**src/rtl/dmem_arb_pkg.sv**
```systemverilog
// Shared constants and state encoding for the data-memory arbiter.
package dmem_arb_pkg;

  localparam int unsigned NUM_PORTS  = 2;
  localparam int unsigned DEPTH_DEF  = 1024;
  localparam int unsigned DATA_W_DEF = 32;
  localparam int unsigned ADDR_W_DEF = 32;
  localparam int unsigned PORT_MEM   = 0;
  localparam int unsigned PORT_DBG   = 1;

  typedef enum logic [0:0] {
    CLEAR = 1'b0,
    IDLE  = 1'b1
  } state_e;

endpackage

```
**src/rtl/rr_arbiter2.sv**
```systemverilog
// Two-requester round-robin arbiter; pointer advances only on an accepted grant.
module rr_arbiter2
  import dmem_arb_pkg::*;
(
  input  logic                 clk,
  input  logic                 rst_n,
  input  logic [NUM_PORTS-1:0] req,
  input  logic                 accept,
  output logic [NUM_PORTS-1:0] grant
);

  // 1 when the debug port held the most recent grant
  logic last;

  always_comb begin
    grant = 2'b00;
    case (req)
      2'b01:   grant = 2'b01;
      2'b10:   grant = 2'b10;
      2'b11:   grant = last ? 2'b01 : 2'b10;
      default: grant = 2'b00;
    endcase
  end

  always_ff @(posedge clk or negedge rst_n) begin
    if (!rst_n) begin
      last <= 1'b1;
    end else if (accept) begin
      last <= grant[PORT_DBG];
    end
  end

endmodule

```
**src/rtl/dmem_arbiter.sv**
```systemverilog
// Round-robin front end for the single-port data memory, with a post-reset
// zero-fill sweep before any request is accepted.
module dmem_arbiter
  import dmem_arb_pkg::*;
#(
  parameter int unsigned DATA_W     = DATA_W_DEF,
  parameter int unsigned ADDR_W     = ADDR_W_DEF,
  parameter int unsigned DEPTH      = DEPTH_DEF,
  parameter bit          INIT_CLEAR = 1'b1,
  localparam int unsigned MA_W      = $clog2(DEPTH)
) (
  input  logic                 clk,
  input  logic                 rst_n,
  input  logic [NUM_PORTS-1:0] req_valid,
  output logic [NUM_PORTS-1:0] req_ready,
  input  logic [NUM_PORTS-1:0] req_we,
  input  logic [ADDR_W-1:0]    req_addr0,
  input  logic [ADDR_W-1:0]    req_addr1,
  input  logic [DATA_W-1:0]    req_wdata0,
  input  logic [DATA_W-1:0]    req_wdata1,
  output logic [NUM_PORTS-1:0] rsp_valid,
  output logic [DATA_W-1:0]    rsp_rdata,
  output logic                 rsp_err,
  output logic                 mem_we,
  output logic [MA_W-1:0]      mem_addr,
  output logic [DATA_W-1:0]    mem_wdata,
  input  logic [DATA_W-1:0]    mem_rdata,
  output logic                 init_done
);

  localparam logic [0:0]        ST_CLEAR  = CLEAR;
  localparam logic [0:0]        ST_IDLE   = IDLE;
  localparam logic [MA_W-1:0]   LAST_WORD = MA_W'(DEPTH - 1);
  localparam logic [ADDR_W-1:0] DEPTH_A   = ADDR_W'(DEPTH);

  logic [0:0]           state, state_next;
  logic [MA_W-1:0]      clr_cnt, clr_next;
  logic [NUM_PORTS-1:0] grant;
  logic                 idle, accept, sel, sel_we, in_range;
  logic [ADDR_W-1:0]    sel_addr;
  logic [DATA_W-1:0]    sel_wdata;

  assign idle = (state == ST_IDLE);

  rr_arbiter2 u_arb (
    .clk    (clk),
    .rst_n  (rst_n),
    .req    (req_valid & {NUM_PORTS{idle}}),
    .accept (accept),
    .grant  (grant)
  );

  assign accept    = |grant;
  assign req_ready = grant;

  // Steer the granted port onto the memory side
  assign sel       = grant[PORT_DBG];
  assign sel_addr  = sel ? req_addr1  : req_addr0;
  assign sel_wdata = sel ? req_wdata1 : req_wdata0;
  assign sel_we    = req_we[sel];
  assign in_range  = (sel_addr < DEPTH_A);

  always_comb begin
    state_next = state;
    clr_next   = clr_cnt;
    mem_we     = 1'b0;
    mem_addr   = sel_addr[MA_W-1:0];
    mem_wdata  = sel_wdata;
    case (state)
      ST_CLEAR: begin
        // Sweep writes are held off while reset is asserted
        mem_we    = rst_n;
        mem_addr  = clr_cnt;
        mem_wdata = '0;
        clr_next  = clr_cnt + MA_W'(1);
        if (clr_cnt == LAST_WORD) begin
          state_next = ST_IDLE;
          clr_next   = '0;
        end
      end
      default: begin
        mem_we = accept & sel_we & in_range;
      end
    endcase
  end

  always_ff @(posedge clk or negedge rst_n) begin
    if (!rst_n) begin
      state     <= INIT_CLEAR ? ST_CLEAR : ST_IDLE;
      clr_cnt   <= '0;
      init_done <= 1'b0;
    end else begin
      state     <= state_next;
      clr_cnt   <= clr_next;
      init_done <= (state_next == ST_IDLE);
    end
  end

  // Response register: one-cycle pulse back to the accepted port
  always_ff @(posedge clk or negedge rst_n) begin
    if (!rst_n) begin
      rsp_valid <= '0;
      rsp_rdata <= '0;
      rsp_err   <= 1'b0;
    end else begin
      rsp_valid <= grant;
      rsp_rdata <= (accept && !sel_we && in_range) ? mem_rdata : '0;
      rsp_err   <= accept && !in_range;
    end
  end

endmodule
```
**config.mk**
```make
export PLATFORM = ihp-sg13g2
export DESIGN_NAME = dmem_arbiter
export DESIGN_NICKNAME = d
export VERILOG_FILES = /design/src/rtl/dmem_arb_pkg.sv /design/src/rtl/rr_arbiter2.sv /design/src/rtl/dmem_arbiter.sv
export SDC_FILE = /design/constraint.sdc
export NUM_CORES = 1
export LEC_CHECK = 0
export ABC_AREA = 1
export BUFFER_PORTS_ARGS = -buffer_cell sg13g2_buf_4
export CAP_MARGIN = 20
export CORE_AREA = 20 20 134 166
export DETAILED_ROUTE_END_ITERATION = 8
export DIE_AREA = 0 0 154 186
export SYNTH_ARGS = -nofsm -noshare
export SYNTH_HDL_FRONTEND = slang
export SYNTH_HIERARCHICAL = 1
export SYNTH_SLANG_ARGS = --single-unit
export TNS_END_PERCENT = 30
```
**constraint.sdc**
```tcl
create_clock -name clk -period 3.69 [get_ports clk]
set_input_delay 1.107 -clock clk [delete_from_list [all_inputs] [get_ports clk]]
set_output_delay 1.107 -clock clk [all_outputs]
set_load 0.01 [all_outputs]
```
==> impl_metrics.ini, run 1 <==
[timing]
worstMarginPinSlew_ns = 0.3537
period_share_pct = 91.99
max_slew_margin_pct = 85.90
hold_viol_final = 0
setup_violations = 0
rsz0062_at_grt = no
fin_worst_skew_ns = 0.001298
slew_viol_final = 0
fmax_mhz = 294.6
period_minus_slack_ns = 3.394
finalSetupTns_ns = 0
fanout_violations = 0

[detailed_routing]
routed_wl_um = 17160
viasPerCell = 4.881
dr.pass1.iters = 4
dr_wl_metal3_um = 7759
wl_metal2_um = 9236
route.detailed.drc = 0
wl_metal4_um = 166
detail-route-antenna-nets = 0
drt-initial-drc-count = 83
routedWlPerCell_um = 28.75
vias = 2914

[pwr]
internal_power_mw = 0.9631
pwr-share-seq_pct = 61.9
sw_frac_of_total_pct = 12.96
power_density_nw_per_um2 = 128.7
pwr-share-comb_pct = 11.2
clock_power_share_pct = 26.9
leakage_nw = 531.4
vdd_drop_max_uv = 3279
netSwitchingPower_mw = 0.1435

[die]
io_pins = 247
die_h_um = 186
start_util_pct = 30.03
die_w_um = 154
row_count = 37
dieArea_sq_um = 28640
tap_cells = 0
core_area_sq_um = 15910

[cells_and_area]
multi_input_area_sq_um = 1994
area_growth_pct = 80.14
drive_gt1_share_pct = 49.08
antennaDiodeCount = 0
fin_cells = 597
nNetsFinal = 764
fillers = 936
ff_latch_area_sq_um = 2302

[synthesis]
syn_inst = 326
synthFlopType = dfrbpq_1
synth_warnings = 4
synth_cell_type_count = 21
synth_area_per_cell_sq_um = 14.65
ys_ff_latch = 47
yosysSeqAreaShare_pct = 48.20
syn_nets = 492
syn_area_sq_um = 4777

[critical_path]
r2r_slack_ns = 1.79
r2r-start = idle
crit_required_ns = 2.58
reg2reg_depth = 14
criticalPathCategory = input pin to primary output
r2r-end = rsp_rdata[19]
worstPathMaxFanout = 8
worstPathArrival_ns = 2.29
worstSetupEndpointType = primary output
crit_start = req_valid[1]
startpoint_type = input pin

[min_path]
whs_path_depth = 2
min_path_type = flip-flop to flip-flop
hold-path-endpoint = clr_cnt[6]
hold_start = clr_cnt[6]

[cts]
clkSinkCount = 47
htreeDepth = 3
cts_buffer_depth = 2
cts_setup_buffers = 0
cts_buffers = 9
clk_pin_slew_ns = 0.03
cts_tree = done
holdBufCountCts = 0
cts_resized = 0
clk_latency_ns = 0.17
cts_root_buffer = buf_8

[outcome]
status = completed

[grt]
grt_pass1_wl_um = 24460
grt_overflow = 0
grt_max_degree = 9
antenna_found_initial = 0
grt.total_usage_pct = 8.065
grt_pass1_vias = 3154

[flow_run]
cap_violations = 0

[placement]
place.gp.congestion = 0.6731
dp_hpwl_um = 15570
port_buffers = 246
dpl.cell_count = 587
-- worst max path at each step --
stage | cells past startpoint | end | slack, ns
detailed placement | 11 | mem_wdata[18] | 0.31
finish | 11 | mem_wdata[18] | 0.30
global placement | 11 | mem_wdata[14] | 0.36
floorplan | 9 | mem_wdata[24] | 0.58
CTS | 11 | mem_wdata[18] | 0.31
global route | 11 | mem_wdata[18] | 0.15
-- cells in the final DEF, fill, tap and decap left out, drive strengths merged --
cell and n:
dfrbpq 47, nor3 1, nor4 1, inv 47
nor2b 36, o21ai 37, nand2b 4, xnor2 8
nand2 32, nand3 8, nor2 33, a21oi 45
buf 290, a22oi 8
-- cell usage after synthesis (6+ instances only) --
master / number / area share (%)
nor2b_1: 6 / 1.1
xnor2_1: 8 / 2.4
nor2b_2: 30 / 8.0
nand3_1: 8 / 1.5
nor2_1: 32 / 4.9
dfrbpq_1: 47 / 48
a21oi_1: 45 / 8.5
buf_1: 14 / 2.1
inv_1: 44 / 5.0
o21ai_1: 37 / 7.0
a22oi_1: 8 / 1.8
nand2_1: 30 / 4.6
-- state kept, by name, summed over array words and instances (netlist names) --
signal      cells
rsp_valid       2
idle            1
clr_cnt        10
rsp_rdata      32
u_arb/last      1
rsp_err         1
-- cells by family (layout without fill, tap and decap cells) --
family | Yosys count | count (layout) | share of synthesized area (%)
AO/OA/AOI/OAI | 90 | 90 | 17.39
buffers and inverters | 66 | 337 | 10.07
XOR/XNOR | 8 | 8 | 2.431
flip-flops | 47 | 47 | 48.20
AND/OR/NAND/NOR | 115 | 115 | 21.92
-- power by group through the flow --
stage	Combinational, mW	Sequential, mW	Clock, mW
floorplan	0.0200	0.692	0
global placement	0.123	0.691	0
detailed placement	0.125	0.691	0
CTS	0.125	0.685	0.307
global route	0.132	0.684	0.323
finish	0.125	0.685	0.297
-- cell type report --
type                    count  share of cell area [%]
clock buffers               9                   2.467
clock inverters             1                 0.06325
inverters                  46                   3.036
multi-input cells         213                   23.17
flip-flops and latches     47                   26.76
repair buffers            281                   44.51
-- metal layers --
metal | global-route usage (%) | up-vias | part of all wire [%]
Metal1 | - | 1616 | -
Metal2 | 20.42 | 1267 | 54
Metal3 | 12.80 | 31 | 45
Metal4 | 0 | 0 | 0.97
Metal5 | 0 | - | 0
-- critical path, stage by stage --
cell and delay [ns]:
buf_4 0.06, nand2_1 0.05, inv_1 0.09, nand2_2 0.07
nand2_1 0.13, buf_1 0.18, buf_2 0.15, buf_1 0.17
o21ai_1 0.10, a21oi_1 0.09, buf_4 0.11
-- through the flow --
step,instance area (sq um),hold WS [ns],power (mW),setup WS [ns],utilization (%)
floorplan,4777,0.2604,0.7117,0.5829,-
global placement,8388,0.2709,0.8139,0.3578,52.72
detailed placement,8388,0.2770,0.8159,0.3058,52.72
CTS,8606,0.2853,1.117,0.3055,54.09
global route,8606,0.3020,1.140,0.1486,54.09
finish,8606,0.2793,1.107,0.2956,54.09
Note: power is estimated with default switching activity, not from simulation.
==> run 2, diff against run 1 <==
--- a/config.mk
+++ b/config.mk
@@ -11,6 +11,7 @@
 export CORE_AREA = 20 20 134 166
 export DETAILED_ROUTE_END_ITERATION = 8
 export DIE_AREA = 0 0 154 186
+export REMOVE_ABC_BUFFERS = 1
 export SYNTH_ARGS = -nofsm -noshare
 export SYNTH_HDL_FRONTEND = slang
 export SYNTH_HIERARCHICAL = 1
==> constraint.sdc (replaced) <==
create_clock -name clk -period 3.03 [get_ports clk]
set_input_delay 0.909 -clock clk [delete_from_list [all_inputs] [get_ports clk]]
set_output_delay 0.909 -clock clk [all_outputs]
set_load 0.01 [all_outputs]
==> run 2 against run 1 <==
Compared with the run above:
- largest power group unchanged
- first-iteration DRC count grew 100%
- die area is the same
- non-clock buffer count grew 7
- cell count grew 1.2%
- clock skew grew 0.00093 ns
- core utilization grew 0.41 points
- clock power grew 25%
- global-route usage grew 0.063 points
- clock-buffer cell count is the same
- via count grew 1.1%
- flip-flop and latch count is the same
==> impl_metrics.ini, run 2 (synthesis results as in run 1) <==
[critical_path]
worstPathArrival_ns = 2.00
worstPathMaxFanout = 8
path_common_cell = nand2_1
crit_chain = buf_4 > nand2_1 > inv_1 > nand2_2 > nand2_1 > buf_2 > buf_2 > buf_1 > nand2_1 > a22oi_1 > buf_4
worstSetupEndpointType = primary output
criticalPathCategory = input pin to primary output
slowest_stage = buf_1
critical-path-max-stage-delay_ns = 0.16
startpoint_type = input pin
crit_required_ns = 2.12

[grt]
grt_pass1_vias = 3095
grt_max_degree = 9
grt.total_usage_pct = 8.127
grt_pass1_wl_um = 24750
grt_overflow = 0
antenna_found_initial = 0

[cells_and_area]
antennaDiodeCount = 0
regMostFlops = rsp_rdata
drive_gt1_share_pct = 49.34
mostFrequentLayoutCell = buf_4
utilization_pct = 54.50
fillers = 905
nNetsFinal = 771
final_cell_mix = 247 x buf_4, 47 x dfrbpq_1, 45 x inv_1, 45 x a21oi_1, 37 x o21ai_1
fin_cells = 604
top_regs = rsp_rdata x32, clr_cnt x10, rsp_valid x2
largest_register_ff_count = 32
area_growth_pct = 81.50

[die]
dieArea_sq_um = 28640
die_h_um = 186
core_area_sq_um = 15910
io_pins = 247
row_count = 37
tap_cells = 0
start_util_pct = 30.03
die_w_um = 154

[timing]
hold_viol_final = 0
rsz0062_at_grt = no
period_share_pct = 95.87
fanout_violations = 0
worstMarginPinSlew_ns = 0.3485
hold_ws_ns = 0.2788
slew_viol_final = 0
max_slew_margin_pct = 86.10
setup_violations = 0
period_minus_slack_ns = 2.905
fin_worst_skew_ns = 0.002226
fmax_mhz = 344.2

[detailed_routing]
drt-initial-drc-count = 167
viasPerCell = 4.876
routed_wl_um = 17450
routedWlPerCell_um = 28.90
route.detailed.drc = 0
vias = 2945
detail-route-antenna-nets = 0
dr.pass1.iters = 4

[placement]
port_buffers = 246
place.gp.congestion = 0.6475
dp_hpwl_um = 15850
dpl.cell_count = 594

[cts]
cts_root_buffer = buf_8
htreeDepth = 3
cts_buffers = 9
cts_setup_buffers = 0
clk_latency_ns = 0.17
clk_pin_slew_ns = 0.03
cts_tree = done
clkSinkCount = 47
cts_buffer_depth = 2

[flow_run]
cap_violations = 0

[min_path]
min_path_type = flip-flop to flip-flop

[pwr]
vdd_drop_max_uv = 3933
power_density_nw_per_um2 = 156.6
leakage_nw = 532.3

[outcome]
status = completed
run 2: repair_timing:
| item | 4_1_cts | 5_1_grt |
|---|---|---|
| setup endpoints to repair | 0 | 10 |
| hold buffers | 0 | 0 |
| gates resized for setup | 0 | 2 |
run 2: worst paths after layout:
path / cells after the start / slack, ns / end / from
worst max register to register: 10 / 1.32 / rsp_rdata[16] / idle
max in group asynchronous: 4 / 1.39 / clr_cnt[0] / rst_n
worst max-delay path: 11 / 0.13 / mem_addr[1] / req_valid[1]
min in group asynchronous: 1 / 0.94 / rsp_rdata[19] / rst_n
worst min register to register: 1 / 0.28 / clr_cnt[4] / clr_cnt[4]
worst min-delay path: 1 / 0.28 / clr_cnt[4] / clr_cnt[4]
run 2: worst max-delay path, delay by kind of cell:
family	cells	cell delay [ns]
buf+inv	6	0.68
compound gates	1	0.11
simple gates	4	0.30
run 2: area by class of cell:
type,instances,area [sq um],area share [%]
clock inverter,1,5.443,0.06277
inverter,46,261.3,3.013
clock buffer,9,212.3,2.448
timing repair buffer,288,3896,44.93
multi-input combinational,213,1994,23.00
sequential,47,2302,26.55
run 2: stage by stage:
step	TNS [ns]	total power [mW]	worst slack, ns	instance area (sq um)
after floorplan	-52.16	0.8667	-1.014	4558
final	0	1.358	0.1250	8671
after detailed placement	0	0.9938	0.08003	8450
after global placement	0	0.9912	0.1552	8450
after global routing	0	1.399	0.01163	8671
after CTS	0	1.367	0.07650	8667
run 2: report_power, final:
group | switching [mW] | internal, mW
Sequential | 0 | 0.834
Clock | 0.153 | 0.219
Combinational | 0.0321 | 0.120
Total | 0.185 | 1.17
run 2: layer usage:
layer / track usage, % / part of all wire [%] / wire (um)
Metal4: 0 / 1.4 / 252
Metal3: 13.86 / 49 / 8567
Metal2: 19.30 / 49 / 8635
Metal5: 0 / 0 / 0
==> run 3, diff against run 2 <==
--- a/config.mk
+++ b/config.mk
@@ -5,12 +5,14 @@
 export SDC_FILE = /design/constraint.sdc
 export NUM_CORES = 1
 export LEC_CHECK = 0
-export ABC_AREA = 1
 export BUFFER_PORTS_ARGS = -buffer_cell sg13g2_buf_4
 export CAP_MARGIN = 20
-export CORE_AREA = 20 20 134 166
+export CELL_PAD_IN_SITES_DETAIL_PLACEMENT = 1
+export CELL_PAD_IN_SITES_GLOBAL_PLACEMENT = 2
+export CORE_AREA = 20 20 159 196
 export DETAILED_ROUTE_END_ITERATION = 8
-export DIE_AREA = 0 0 154 186
+export DIE_AREA = 0 0 179 216
+export PLACE_DENSITY_LB_ADDON = 0.1
 export REMOVE_ABC_BUFFERS = 1
 export SYNTH_ARGS = -nofsm -noshare
 export SYNTH_HDL_FRONTEND = slang
==> run 3 against run 2 <==
Compared with the run above:
- synthesized cell count down 18%
- die area is 35% higher
- power fell by 0.10%
- combinational power shrank 3%
- global-route usage is 1.7 points lower
- clock skew hardly changed
- critical path type unchanged
- non-clock buffer count increased by 4
- fmax increased by 0.44%
- core utilization fell by 17 points
- wire length is 7.7% higher
==> impl_metrics.ini, run 3 <==
[timing]
hold_viol_final = 0
slew_viol_final = 0
fin_ws_ns = 0.1378
max_slew_margin_pct = 90.51
setup_violations = 0
rsz0062_at_grt = no
fmax_mhz = 345.8
worstMarginPinSlew_ns = 0.2378
fin_worst_skew_ns = 0.002410
finalSetupTns_ns = 0
period_minus_slack_ns = 2.892
fanout_violations = 0
period_share_pct = 95.45

[cts]
cts_tree = done
holdBufCountCts = 0
cts_setup_buffers = 0
cts_buffers = 9
cts_resized = 0
clk_latency_ns = 0.17
htreeDepth = 3
cts_buffer_depth = 2
clkSinkCount = 47
clk_pin_slew_ns = 0.03
cts_root_buffer = buf_8

[cells_and_area]
fillers = 1638
antennaDiodeCount = 0
regMostFlops = rsp_rdata
nNetsFinal = 711
area_growth_pct = 77.04
final_cell_mix = 247 x buf_4, 47 x and2_1, 47 x dfrbpq_1, 42 x buf_1
mostFrequentLayoutCell = buf_4
largest_register_ff_count = 32
top_regs = rsp_rdata x32, clr_cnt x10, rsp_valid x2
drive_gt1_share_pct = 48.90

[min_path]
whs_path_depth = 1
min_path_type = flip-flop to flip-flop

[synthesis]
syn_area_sq_um = 4970
synth_warnings = 4
yosysMostFrequentCell = and2_1
synthFlopType = dfrbpq_1
synth_top_area_share_pct = 46.33
synth_area_per_cell_sq_um = 18.68
synth_cell_type_count = 29
yosys-top-cells-area = dfrbpq_1 46%, mux2_1 12%, and4_1 9.6%
synth_top_area_cell = dfrbpq_1
syn_inst = 266
ys_ff_latch = 47
yosysSeqAreaShare_pct = 46.33
synthTopCellsByCount = 48 x and2_1, 47 x dfrbpq_1, 33 x and4_1, 33 x mux2_1, 22 x a21oi_1

[detailed_routing]
route.detailed.drc = 0
drt-initial-drc-count = 86
viasPerCell = 5.040
dr.pass1.iters = 4
routed_wl_um = 18790
vias = 2742
routedWlPerCell_um = 34.54
detail-route-antenna-nets = 0

[critical_path]
criticalPathCategory = input pin to primary output
reg2reg_depth = 12
timing.critical_path.to = mem_wdata[7]
worstPathArrival_ns = 1.98
crit_start = req_valid[0]
crit_required_ns = 2.12
startpoint_type = input pin
r2r-start = idle
r2r_slack_ns = 1.04
worstPathMaxFanout = 8
r2r-end = rsp_rdata[1]
worstSetupEndpointType = primary output

[die]
dieArea_sq_um = 38660
tap_cells = 0
start_util_pct = 21.06
io_pins = 247
die_h_um = 216
die_w_um = 179
row_count = 45
core_area_sq_um = 23600

[placement]
post-place-ws_ns = 0.05062
place.gp.congestion = 0.5645
dp_hpwl_um = 17120
port_buffers = 246

[pwr]
sw_frac_of_total_pct = 13.89
pwr-share-seq_pct = 61.5
vdd_drop_max_uv = 1498
power_density_nw_per_um2 = 154.2
leakage_nw = 966.1
internal_power_mw = 1.167
clock_power_share_pct = 27.6
netSwitchingPower_mw = 0.1884
pwr-share-comb_pct = 10.9

[grt]
grt_pass1_vias = 3181
grt_overflow = 0
grt.total_usage_pct = 6.401
grtUsagemetal4_pct = 0
antenna_found_initial = 0
grt_util_metal3_pct = 10.60
grt_pass1_wl_um = 26540
grt.busiest_layer = Metal2
grt_max_degree = 9
use_metal2_pct = 15.42

[flow_run]
cap_violations = 0

[outcome]
status = completed
[run 3: cell count changes in the layout (fill, tap and decap cells not counted), sizes merged, moves of 21 or more]
cell,change
nor2,-21
a21oi,-23
and4,+33
and2,+48
mux2,+33
nor2b,-35
o21ai,-36
nand2,-27
inv,-44
[run 3: layout make-up]
type / instances / area (sq um) / share of cell area (%)
multi-input combinational: 193 / 2330 / 26.48
inverter: 2 / 16.33 / 0.1856
clock buffer: 9 / 212.3 / 2.413
timing repair buffer: 292 / 3932 / 44.69
sequential: 47 / 2302 / 26.17
clock inverter: 1 / 5.443 / 0.06187
[run 3: power by group through the flow]
stage               logic (mW)  clock network (mW)  registers [mW]
floorplan               0.0182                   0           0.842
global placement         0.147                   0           0.842
CTS                      0.150               0.387           0.834
global route             0.158               0.407           0.833
finish                   0.148               0.374           0.834
detailed placement       0.150                   0           0.842
[run 3: through the flow]
stage          instances  hold WS [ns]  power (mW)  cell area [sq um]  utilization (%)
6_report             544        0.2907       1.357               8798            37.29
5_1_grt              544        0.3130       1.399               8798            37.29
4_1_cts              544        0.2982       1.371               8796            37.28
3_5_place_dp         534        0.2898      0.9914               8578            36.36
3_3_place_gp         534        0.2803      0.9883               8578            36.36
2_1_floorplan        242        0.2661      0.8605               4647                -
[run 3: worst min path at each step]
stage          startpoint         end
6_report       clr_cnt[9]  clr_cnt[9]
5_1_grt        clr_cnt[9]  clr_cnt[9]
4_1_cts        clr_cnt[9]  clr_cnt[9]
3_5_place_dp   clr_cnt[9]  clr_cnt[9]
3_3_place_gp   clr_cnt[8]  clr_cnt[8]
2_1_floorplan  clr_cnt[8]  clr_cnt[8]
[run 3: cell families (layout without fill, tap and decap cells)]
family | after synthesis | count (layout) | share of synthesized area, %
XOR/XNOR | 10 | 10 | 2.921
AND/OR/NAND/NOR | 124 | 124 | 26.87
AO/OA/AOI/OAI | 26 | 26 | 5.002
multiplexers | 33 | 33 | 12.05
flip-flops | 47 | 47 | 46.33
buffers and inverters | 26 | 304 | 6.827
[run 3: metal layers]
metal | vias to the layer above | routed length (um)
Metal4 | 0 | 56
Metal1 | 1542 | -
Metal2 | 1198 | 9680
Metal3 | 2 | 9055
Metal5 | - | 0
[run 3: worst max-delay path, stage by stage]
cell      delay, ns
buf_4          0.06
and2_1         0.08
nand2b_1       0.05
and2_2         0.16
buf_2          0.13
buf_1          0.23
mux2_1         0.21
and2_1         0.08
buf_4          0.08
